`src/rtl/gpio_pixel_receiver.sv`:
```
// Collects R, G and B channel words from GPIO strobes into 4-pixel RGB888 groups.
// Completed groups are queued in a small FIFO for the downstream pixel consumer.
module gpio_pixel_receiver #(
   parameter int FIFO_DEPTH = 4
) (
   input  logic        clk,
   input  logic        rst,
   input  logic [31:0] GPIO,
   input  logic        GPIOEnR,
   input  logic        GPIOEnG,
   input  logic        GPIOEnB,
   input  logic        GPIOEn,
   input  logic        err_clr,
   input  logic        pix_ready,
   output logic        pix_valid,
   output logic [95:0] pix_data,
   output logic [15:0] frame_len,
   output logic        frame_done,
   output logic        busy,
   output logic        err_seq,
   output logic        err_ovf
);

   localparam int AW = (FIFO_DEPTH > 1) ? $clog2(FIFO_DEPTH) : 1;
   localparam logic [AW:0] DEPTH_C = (AW+1)'(FIFO_DEPTH);

   typedef enum logic [2:0] {IDLE, WAIT_R, WAIT_G, WAIT_B, DONE} state_t;

   state_t      state_reg, state_next;
   logic [31:0] r_word_reg, g_word_reg;
   logic [15:0] grp_cnt_reg, frame_len_reg;
   logic        err_seq_reg, err_ovf_reg;
   logic [95:0] mem [FIFO_DEPTH];
   logic [AW-1:0] wr_ptr_reg, rd_ptr_reg;
   logic [AW:0] count_reg;

   logic        any_ch, multi_strobe, hdr_ok;
   logic        seq_err, hdr_take, latch_r, latch_g, push;
   logic        fifo_full, pop, wr_en, ovf_set;
   logic [95:0] group_word;

   assign any_ch       = GPIOEnR | GPIOEnG | GPIOEnB;
   assign multi_strobe = $countones({GPIOEnR, GPIOEnG, GPIOEnB, GPIOEn}) > 1;
   assign hdr_ok       = GPIOEn && (GPIO[31:16] == 16'hA5A5);

   // Blue comes straight from GPIO so the group is pushed in the strobe cycle.
   genvar gi;
   generate
      for (gi = 0; gi < 4; gi++) begin : g_pix
         assign group_word[24*gi +: 24] = {r_word_reg[8*gi +: 8], g_word_reg[8*gi +: 8], GPIO[8*gi +: 8]};
      end
   endgenerate

   always_ff @(posedge clk) begin
      if (!rst) state_reg <= IDLE;
      else      state_reg <= state_next;
   end

   always_comb begin
      state_next = state_reg;
      seq_err    = 1'b0;
      hdr_take   = 1'b0;
      latch_r    = 1'b0;
      latch_g    = 1'b0;
      push       = 1'b0;
      if (multi_strobe) begin
         seq_err    = 1'b1;
         state_next = IDLE;
      end else begin
         case (state_reg)
            IDLE: begin
               if (any_ch)      seq_err  = 1'b1;
               else if (hdr_ok) hdr_take = 1'b1;
            end
            WAIT_R: begin
               if (hdr_ok) begin
                  seq_err = 1'b1; hdr_take = 1'b1;
               end else if (GPIOEnR) begin
                  latch_r = 1'b1; state_next = WAIT_G;
               end else if (any_ch) begin
                  seq_err = 1'b1; state_next = IDLE;
               end
            end
            WAIT_G: begin
               if (hdr_ok) begin
                  seq_err = 1'b1; hdr_take = 1'b1;
               end else if (GPIOEnG) begin
                  latch_g = 1'b1; state_next = WAIT_B;
               end else if (any_ch) begin
                  seq_err = 1'b1; state_next = IDLE;
               end
            end
            WAIT_B: begin
               if (hdr_ok) begin
                  seq_err = 1'b1; hdr_take = 1'b1;
               end else if (GPIOEnB) begin
                  push       = 1'b1;
                  state_next = (grp_cnt_reg + 16'd1 == frame_len_reg) ? DONE : WAIT_R;
               end else if (any_ch) begin
                  seq_err = 1'b1; state_next = IDLE;
               end
            end
            DONE: begin
               state_next = IDLE;
               if (any_ch) seq_err = 1'b1;
            end
            default: state_next = IDLE;
         endcase
         if (hdr_take) state_next = (GPIO[15:0] == 16'd0) ? DONE : WAIT_R;
      end
   end

   always_comb begin
      frame_done = (state_reg == DONE);
      busy       = (state_reg != IDLE);
   end

   assign fifo_full = (count_reg == DEPTH_C);
   assign pix_valid = (count_reg != '0);
   assign pop       = pix_valid && pix_ready;
   // A full FIFO still accepts a push when the head leaves in the same cycle.
   assign wr_en     = push && (!fifo_full || pop);
   assign ovf_set   = push && fifo_full && !pop;
   assign pix_data  = pix_valid ? mem[rd_ptr_reg] : '0;

   assign frame_len = frame_len_reg;
   assign err_seq   = err_seq_reg;
   assign err_ovf   = err_ovf_reg;

   always_ff @(posedge clk) begin
      if (wr_en) mem[wr_ptr_reg] <= group_word;
   end

   always_ff @(posedge clk) begin
      if (!rst) begin
         r_word_reg    <= '0;
         g_word_reg    <= '0;
         grp_cnt_reg   <= '0;
         frame_len_reg <= '0;
         err_seq_reg   <= 1'b0;
         err_ovf_reg   <= 1'b0;
         wr_ptr_reg    <= '0;
         rd_ptr_reg    <= '0;
         count_reg     <= '0;
      end else begin
         if (latch_r) r_word_reg <= GPIO;
         if (latch_g) g_word_reg <= GPIO;
         if (hdr_take) begin
            frame_len_reg <= GPIO[15:0];
            grp_cnt_reg   <= '0;
         end else if (push) begin
            grp_cnt_reg <= grp_cnt_reg + 16'd1;
         end
         if (seq_err)      err_seq_reg <= 1'b1;
         else if (err_clr) err_seq_reg <= 1'b0;
         if (ovf_set)      err_ovf_reg <= 1'b1;
         else if (err_clr) err_ovf_reg <= 1'b0;
         if (wr_en) wr_ptr_reg <= wr_ptr_reg + 1'b1;
         if (pop)   rd_ptr_reg <= rd_ptr_reg + 1'b1;
         count_reg <= count_reg + {{AW{1'b0}}, wr_en} - {{AW{1'b0}}, pop};
      end
   end

endmodule

```
`config.mk`:
```
export PLATFORM = asap7
export DESIGN_NAME = gpio_pixel_receiver
export DESIGN_NICKNAME = d
export VERILOG_FILES = /design/src/rtl/gpio_pixel_receiver.sv
export SDC_FILE = /design/constraint.sdc
export NUM_CORES = 1
export LEC_CHECK = 0
export BUFFER_PORTS_ARGS = -buffer_cell BUFx2_ASAP7_75t_R
export CORE_UTILIZATION = 45
export CORNER = WC
export DETAILED_ROUTE_END_ITERATION = 16
export SETUP_SLACK_MARGIN = 40.0
export SYNTH_ARGS = -nofsm -noshare
export SYNTH_HDL_FRONTEND = slang
export SYNTH_SLANG_ARGS = --single-unit
export TNS_END_PERCENT = 50
```
`constraint.sdc`:
```
# times in ps, capacitances in fF
create_clock -name clk -period 1015 [get_ports clk]
set_clock_uncertainty 5 [all_clocks]
set_input_delay 101.5 -clock clk [delete_from_list [all_inputs] [get_ports clk]]
set_output_delay 101.5 -clock clk [all_outputs]
set_load 0.5 [all_outputs]
```
# Yosys cells after proc, flatten, opt, wreduce, memory -nomap -nowiden
# Memory sizes are Yosys's and may differ from the RTL's. A register that Yosys moved wholly into a read port is not among the register bits.
# Index checks and enable logic that the tools add are counted.
# Widths: inputs -> output; s select.
# word_totals
inputBits	40
wordCells	98
ramBits	384
n_memories	1
regBits	108
# memory_table
memory	words	word_bits	rd	rd_clocked_by_memory_dff	write_ports	line_no	source
mem	4	96	1	1	1	33	logic [95:0] mem [FIFO_DEPTH];
# classes
eq_ne	11
mux	45
magnitude_cmp	1
n_addsub	8
n_reduce_logical	19
bitwise_logic	3
# op_table
op	n
$mux 96	1
$mux 3	10
$mux 1	29
$add 16x1->16 const B	1
$eq 16x16->1	1
$eq 16x16->1 const B	1
$logic_not 16->1	1
$pmux 3 s4	1
$ne 3x3->1 const B	3
$eq 3x2->1 const B	2
$eq 3x3->1 const B	2
$reduce_bool 3->1	2
$reduce_or 2->1	3
$logic_and 1x1->1	5
$add 1x1->2	2
$add 2x1->2 const B	2
$mux 2	2
$pmux 1 s4	1
$reduce_and 4->1	1
$reduce_bool 2->1	2
$add 2x2->3	1
$add 3x1->3	1
$eq 3x1->1 const B	1
$gt 3x1->1 const B	1
other kinds (9)	11

# Depth between registers and ports, before layout
# Gate-level depths: netlist of run 1.
# logic_depth
word_depth	8
ltp_mapped	11

# Worst setup path before layout of run 1
# Ideal clock, no wire load.
# synth_timing
path_type	reg2reg
from	register grp_cnt_reg[1]
to	register state_reg[2]
required_time_ps	980.5
stages_incl_launch_ff	11
t_arrival_ps	567.3
slack_ps	413.2
setup_time_ps	29.5
cell_sequence	DFFHQNx1 BUFx6f OR4x1 OR4x1 BUFx6f OR4x1 XNOR2x2 AND4x1 AND4x2 AO22x1 AND3x1
# synth_via
elab_chain_len	7
# synth_lines
element	line_no	source
from (decl)	31	logic [15:0] grp_cnt_reg, frame_len_reg;
from (signal assigned)	152	grp_cnt_reg <= grp_cnt_reg + 16'd1;
$add 16x1->16	98	state_next = (grp_cnt_reg + 16'd1 == frame_len_reg) ? DONE : WAIT_R;
$eq 16x16->1	98	
$mux 3	98	
$mux 3	96	end else if (GPIOEnB) begin
$mux 3	94	if (hdr_ok) begin
$pmux 3 s4	70	case (state_reg)
$mux 3	109	if (hdr_take) state_next = (GPIO[15:0] == 16'd0) ? DONE : WAIT_R;
to (signal assigned)	56	else state_reg <= state_next;
to (decl)	29	state_t state_reg, state_next;
# No other way between the ends. The select of a mux whose other input is x is not followed.
# A chain may end at the register's enable or synchronous reset.

==> run summary, run 1 <==
crit path DAT = 703 ps
full die area = 861 µm²
Post-Syn Area = 336 µm²
M3 routed wirelength = 3.54 mm
synth warn = 1
die width = 29.3 µm
Max-Cap Viols = 0
worst hold margin = 9.32 ps
WP buf/inv = 3
Distinct cells, synth = 34
WL M2 = 3.07 mm
GRT Util Overall = 0.0987
# IOs = 157
clock-pin transition on the worst setup and hold timing paths = 25 ps
VDD IR max = 0.00294 V
Max FO, Critical Path = 52
Post-CTS Setup Bufs = 0
worst-path cell chain = INVx4, BUFx6f, OA211x2, OA21x2, BUFx2
TritonCTS buffer count = 29
core area = 736 µm²
CTS tree = done
compound-gate portion of the synthesized area = 0.264
Fin. Hold Viols = 0
CP max stage delay = 184 ps
Final ANT Viol Nets = 0
n_diodes = 0
Post-synth top flop = DFFHQNx1
Slew headroom = 0.164
PortBufs = 156
DP Wirelength = 4.39 mm
Sequential Power Share = 0.370
Largest register FFs = 384
xor and xnor area share after synthesis = 0.0148
delay-heaviest family, CP = buffers and inverters
RR Startpoint = state_reg[1]
Initial DRT Pass Iterations = 4
clock share of power = 0.294
Crit path depth = 5
synthesized net count = 2,651
Power Density = 3630 nW/µm²
Adder-Cell Fraction of Synth Area = 0.000997
Clk Latency, worst-skew pair = 151 ps
minimum clock period = 810 ps
layout cell share with drive strength beyond 1 = 0.438
Initial DRC Count = 409
Combinational Power Share = 0.336
Cell Int Power = 0.932 mW
R2R cell count = 10
f_max = 1.23 GHz
Psw = 0.345 mW
CP max stage cell = DFFHQNx3
R2R Setup Slk = 304 ps
Pleak = 4900 nW
GPL Wtd Cong = 0.540
total gr overflow = 0
Area growth, synth to finish = 5.06%
vias in the first global route = 19,800
M4 Routed Length = 501 µm
DR vias = 21,800
termination of the worst setup path = pix_data[27]
Layout Nets = 2,615
Sink Count = 494
global-route wire length before repair = 11.0 mm
residual DRC count = 0
status = finished clean
Seq/Total Area, Yosys = 0.428
DR WL/cell = 2.54 µm
cell count after synthesis = 2,610
Die Y = 29.3 µm
largest net degree at the start of global routing = 82
largest family of logic cells by synthesized area = compound AO/OA/AOI/OAI gates
Switching Share = 0.269
CP endpoint kind = output port
simple-gate area share of the yosys netlist = 0.201
fin crit share = 0.798
Slew @ Worst Pin = 267 ps
post-synthesis register bit count = 494
CP required = 909 ps
Hold WC Path Type = in2reg
Vias/cell = 7.66
setup violators final = 0
min-delay src = GPIO[27]
worst r2r dst = count_reg[2]
H-tree depth = 1
Setup CP Type = reg2out
Starting Density = 0.457
setup TNS = 0 ps
CTS root buf = BUFx8
Post-Syn Area per Cell = 0.129 µm²
Tot Pwr = 1.28 mW
Bufs on Longest Clock Path = 3
row count = 100
Async S/R FF share, synth = 0
Slew Viols, Final = 0
RSZ-0062 raised after global routing = false
crit start category = flip-flop
final WL = 7.23 mm
[how the worst min path moves through the flow]
stage / slack, ps / cells after the start / end
2_1_floorplan: 74 / 1 / mem[0][11]
3_3_place_gp: 76 / 1 / mem[0][19]
3_5_place_dp: 76 / 1 / mem[0][92]
4_1_cts: 0.2 / 2 / mem[0][26]
5_1_grt: 0.9 / 2 / mem[0][48]
6_report: 9 / 2 / mem[0][75]
[timing repair]
| item | CTS | global route |
|---|---|---|
| setup endpoints to repair | 0 | 0 |
| resized for setup | 0 | 0 |
| hold buffers | 15 | 5 |
| endpoints found under the hold margin | 27 | 7 |
[kinds of logic (layout without fill, tap and decap cells)]
logic type | after synthesis | in the layout
compound gates | 807 | 807
simple gates | 762 | 762
buf+inv | 514 | 501
flops | 494 | 494
xor+xnor | 31 | 31
fa+ha+maj | 2 | 2
[cell type report]
cell class	instances	area, µm²
Clock inverter	10	1.28
Fill cell	3838	383
Inverter	237	10.4
Timing Repair Buffer	210	16.2
Clock buffer	44	12.5
Tap cell	251	7.32
Sequential cell	494	144
Multi-Input combinational cell	1602	162
[metal layers]
layer  global-route usage  share of wire  up-vias
M1                      -              -     8483
M2                  0.245           0.42    12300
M3                  0.205           0.49      910
M4                 0.0155          0.069      121
M5                 0.0122          0.018        0
M6                      0              0        0
M7                      0              0        -
[power groups by stage]
stage	clock [mW]	sequential, mW	combinational [mW]
final	0.377	0.475	0.431
after CTS	0.382	0.475	0.442
after floorplan	0	0.482	0.292
after global placement	0	0.490	0.440
after global routing	0.395	0.475	0.460
after detailed placement	0	0.490	0.440
[stage by stage]
step / utilization / area, µm² / cells / setup WS [ps]
3_5_place_dp: 0.459 / 338 / 2774 / 239
2_1_floorplan: - / 336 / 2610 / 413
3_3_place_gp: 0.459 / 338 / 2774 / 242
4_1_cts: 0.479 / 353 / 2843 / 194
5_1_grt: 0.480 / 353 / 2848 / 168
6_report: 0.480 / 353 / 2848 / 205
[Yosys cell counts (2+ instances only)]
cell,number,share of area
XOR2x2,8,0.0038
BUFx2,275,0.060
OR4x1,11,0.0033
OAI21x1,12,0.0042
NOR3x1,2,0.00095
OAI22x1,3,0.0013
AND3x1,29,0.0075
NAND2x1,470,0.12
AOI21x1,130,0.045
INVx1,237,0.031
AND4x1,10,0.0030
AO22x1,2,0.00078
NAND3x1,2,0.00095
OR3x1,26,0.0068
NOR2x1,6,0.0016
OR2x2,60,0.016
DFFHQNx1,494,0.43
AND5x1,2,0.00069
OA21x2,355,0.11
AND2x2,138,0.036
XNOR2x2,22,0.010
BUFx6f,2,0.00087
OR5x1,3,0.0010
AO21x1,22,0.0057
AND4x2,2,0.00069
OA211x2,279,0.097
[cell usage in the layout, fill, tap and decap left out, drive strengths merged, types with 23 or more instances in the layout]
cell type,instances
OR3,26
AOI21,130
OA211,279
AND2,138
INV,246
OA21,355
OR2,60
NAND2,471
XNOR2,23
BUF,254
DFFHQN,494
AND3,29
No activity file was read; power rests on OpenSTA's default activity.
==> inputs of run 2 (changes only) <==
- PLACE_DENSITY: not set -> 0.66
- clock period: 1015 -> 724 ps (I/O delays scaled with it)
==> run summary, run 2 (synthesis results as in run 1) <==
status = finished clean
layout cell share with drive strength beyond 1 = 0.448
TritonCTS buffer count = 29
register area = 144 µm²
die width = 29.3 µm
Max FO, Critical Path = 84
Pleak = 4990 nW
Largest register FFs = 384
commonest non-fill, non-tap cell in the layout = DFFHQNx1
Initial DRT Pass Iterations = 4
row count = 100
crit start category = flip-flop
global-route wire length before repair = 11.1 mm
Slew headroom = 0.225
crit path DAT = 589 ps
utilization of the core after routing = 0.485
Vias/cell = 7.69
# IOs = 157
fin crit share = 0.920
Slew Viols, Final = 0
Slew @ Worst Pin = 248 ps
Filler cells = 3,651
Non-Filler Cell Area, Final = 357 µm²
VDD IR max = 0.00305 V
Bufs on Longest Clock Path = 3
Final ANT Viol Nets = 0
DP Wirelength = 4.49 mm
Power Density = 5010 nW/µm²
vias in the first global route = 20,200
setup violators final = 0
GPL Wtd Cong = 0.546
placed inst area = 340 µm²
H-tree depth = 1
CTS root buf = BUFx8
residual DRC count = 0
Area growth, synth to finish = 6.24%
CTS tree = done
minimum clock period = 666 ps
Sink Count = 494
GRT Util Overall = 0.0991
Die Y = 29.3 µm
setup TNS = 0 ps
RSZ-0062 raised after global routing = false
Initial DRC Count = 576
largest net degree at the start of global routing = 89
Setup CP Type = reg2out
n_diodes = 0
CP max stage delay = 154 ps
multi-input logic area = 162 µm²
full die area = 861 µm²
Tot Pwr = 1.79 mW
Hold WC Path Type = in2reg
Clk Latency, worst-skew pair = 144 ps
DR WL/cell = 2.51 µm
Fin. Hold Viols = 0
clock-pin transition on the worst setup and hold timing paths = 25 ps
core area = 736 µm²
CP required = 647 ps
DR vias = 22,300
f_max = 1.50 GHz
PortBufs = 156
worst-path cell chain = BUFx8, OA211x2, OA21x2, BUFx2
Layout Nets = 2,664
Starting Density = 0.457
most frequent cells in the layout = DFFHQNx1 (492), NAND2x1 (470), OA21x2 (355)
total gr overflow = 0
final WL = 7.27 mm
CP endpoint kind = output port
CP max stage cell = DFFHQNx3
Max-Cap Viols = 0
run 2: path summary, 6_finish.rpt:
path	from	endpoint	slack (ps)	depth (start not counted)
min	GPIO[27]	mem[0][75]	7	3
max	flip-flop	pix_data[76]	58	4
max reg2reg	grp_cnt_reg[5]	state_reg[2]	79	8
min reg2reg	mem[1][92]	mem[1][92]	75	1
run 2: what timing repair did:
item,in CTS,in global routing
setup buffers,0,1
hold buffers,47,5
pin swaps,0,0
setup endpoints to repair,81,80
hold endpoints to repair,171,6
resized for setup,2,3
run 2: layout make-up:
cell class / instances / area share
clock buffers: 44 / 0.0349
clock inverters: 9 / 0.00212
inverters: 237 / 0.0291
multi-input cells: 1602 / 0.452
flip-flops and latches: 494 / 0.403
well taps: 251 / 0.0205
repair buffers: 259 / 0.0579
run 2: power breakdown:
group          total (mW)  switching (mW)  internal [mW]  leakage, nW
sequential          0.656         0.00748          0.647         1400
clock               0.519           0.227          0.292          282
combinational       0.613           0.246          0.364         3300
total                1.79           0.481           1.30         4990
run 2: worst max-delay path: cells and delay by family, from the launching register on:
kind / cells / cell delay (ps)
flops: 1 / 154
buf+inv: 2 / 126
compound gates: 2 / 127
run 2: routing by layer:
layer  wire [µm]  global-route usage
M2          2940               0.241
M3          3630               0.210
M4           578              0.0159
M5           127              0.0129
M6             0                   0
M7             0                   0
run 2: through the flow:
| stage | hold WS, ps | setup WS, ps | cells |
|---|---|---|---|
| 2_1_floorplan | 74.0 | 122 | 2610 |
| 3_3_place_gp | 75.6 | 88.1 | 2790 |
| 3_5_place_dp | 76.4 | 89.1 | 2790 |
| 4_1_cts | 0.0333 | 41.3 | 2890 |
| 5_1_grt | 0.0892 | 40.4 | 2896 |
| 6_report | 7.39 | 57.8 | 2896 |
==> inputs of run 3 (changes only) <==
- MAX_ROUTING_LAYER: not set -> M5
- clock period: 724 -> 540 ps (I/O delays scaled with it)
==> run summary, run 3 (synthesis results as in run 1) <==
Slew @ Worst Pin = 176 ps
n_diodes = 0
residual DRC count = 0
Vias/cell = 7.72
minimum clock period = 587 ps
CP endpoint kind = flip-flop
row count = 100
DR vias = 24,600
Power Density = 6310 nW/µm²
Die Y = 29.3 µm
die width = 29.3 µm
Filler cells = 3,554
Final ANT Viol Nets = 0
Largest register FFs = 384
commonest non-fill, non-tap cell in the layout = DFFHQNx1
Sink Count = 494
Initial DRC Count = 453
Sequential Power Share = 0.334
worst hold margin = 5.32 ps
Worst path most repeated cell = OR4x1
Switching Share = 0.270
clock-pin transition on the worst setup and hold timing paths = 25 ps
total gr overflow = 0
Combinational Power Share = 0.404
fin crit share = 1.09
H-tree depth = 1
Pleak = 6940 nW
PortBufs = 156
setup violators final = 109
global-route wire length before repair = 12.7 mm
Cell Int Power = 1.91 mW
# IOs = 157
PnR worst setup slack = -47.5 ps
most frequent cells in the layout = DFFHQNx1 (492), NAND2x1 (379), OA21x2 (355)
Starting Density = 0.457
crit start category = flip-flop
Layout Nets = 2,948
status = finished with violations
CP required = 646 ps
CP max stage delay = 87 ps
CTS root buf = BUFx8
VDD IR max = 0.00402 V
clock share of power = 0.262
Max-Cap Viols = 0
Setup CP Type = reg2reg
CP max stage cell = OR4x1
placed inst area = 353 µm²
Slew headroom = 0.449
Bufs on Longest Clock Path = 3
Area growth, synth to finish = 24.0%
RSZ-0062 raised after global routing = true
Max FO, Critical Path = 7
GRT Util Overall = 0.151
Psw = 0.711 mW
largest net degree at the start of global routing = 75
final WL = 8.79 mm
vias in the first global route = 22,100
DP Wirelength = 4.90 mm
f_max = 1.70 GHz
DR WL/cell = 2.77 µm
crit path DAT = 693 ps
core area = 736 µm²
Clk Latency, worst-skew pair = 148 ps
delay-heaviest family, CP = simple AND/OR/NAND/NOR gates
layout cell share with drive strength beyond 1 = 0.536
full die area = 861 µm²
Non-Filler Cell Area, Final = 417 µm²
Hold WC Path Type = in2reg
violated checks = negative setup slack
WP buf/inv = 1
Slew Viols, Final = 0
Initial DRT Pass Iterations = 4
CTS tree = done
GPL Wtd Cong = 0.607
Fin. Hold Viols = 0
worst-path cell chain = OR4x1, OR4x1, OR4x1, OA211x2, OA211x2, AND4x2, BUFx3, OAI21x1, AND4x2
TritonCTS buffer count = 29
[run 3: changes by cell type in the layout (fill, tap and decap cells not counted), moves of 4 or more]
cell     change
BUFx16f      +7
BUFx2       -16
BUFx6f      +55
BUFx3      +100
BUFx12f    +136
BUFx5        -5
NAND2x2     +91
AND3x1       -5
NAND2x1     -91
BUFx4f       +7
AND3x4       +4
[run 3: power by group through the flow]
stage               combinational [mW]  sequential (mW)  clock, mW
global placement                 0.839            0.909          0
CTS                               1.06            0.878      0.691
global route                      1.11            0.879      0.717
floorplan                        0.546            0.905          0
finish                            1.06            0.879      0.690
detailed placement               0.839            0.909          0
[run 3: layout make-up]
type	count	area, µm²	area share
tap	251	7.32	0.0175
clock inverter	7	0.904	0.00217
timing repair inverter	1	0.102	0.000245
multi-input combinational	1602	168	0.402
timing repair buffer	542	74.3	0.178
sequential	494	144	0.346
inverter	237	10.7	0.0256
clock buffer	44	12.2	0.0293
[run 3: worst paths after layout]
kind / slack (ps) / startpoint / cells after the start / endpoint
max: -47 / grp_cnt_reg[2] / 9 / state_reg[0]
min: 5 / GPIO[11] / 3 / frame_len[11]
max reg2reg: -47 / grp_cnt_reg[2] / 9 / state_reg[0]
min reg2reg: 75 / mem[0][32] / 1 / mem[0][32]
[run 3: stage by stage]
step	power, mW	cells	TNS (ps)	util	setup WS [ps]
after CTS	2.63	3143	-2944	0.549	-45.4
after global routing	2.70	3178	-4513	0.566	-61.0
after detailed placement	1.75	2912	-6634	0.479	-40.5
after floorplan	1.45	2610	-108	-	-56.1
after global placement	1.75	2912	-6547	0.479	-42.4
final	2.63	3178	-2713	0.566	-47.5
[run 3: worst reg2reg max path: stages (launching register included)]
cell and delay, ps:
DFFHQNx1 82, OR4x1 71, OR4x1 88, OR4x1 65
OA211x2 55, OA211x2 55, AND4x2 35, BUFx3 28
OAI21x1 16, AND4x2 52
[run 3: timing repair]
item / in CTS / in global routing
resized for setup: 460 / 181
setup buffers: 47 / 15
hold endpoints to repair: 195 / 3
pin swaps: 110 / 134
gates cloned: 68 / 19
hold buffers: 65 / 2
endpoints found under the setup margin: 456 / 488
[run 3: metal layers]
layer / wire length (µm) / track usage
M6: 0 / -
M7: 0 / -
M2: 3390 / 0.278
M4: 827 / 0.0193
M3: 4390 / 0.247
M5: 184 / 0.0166
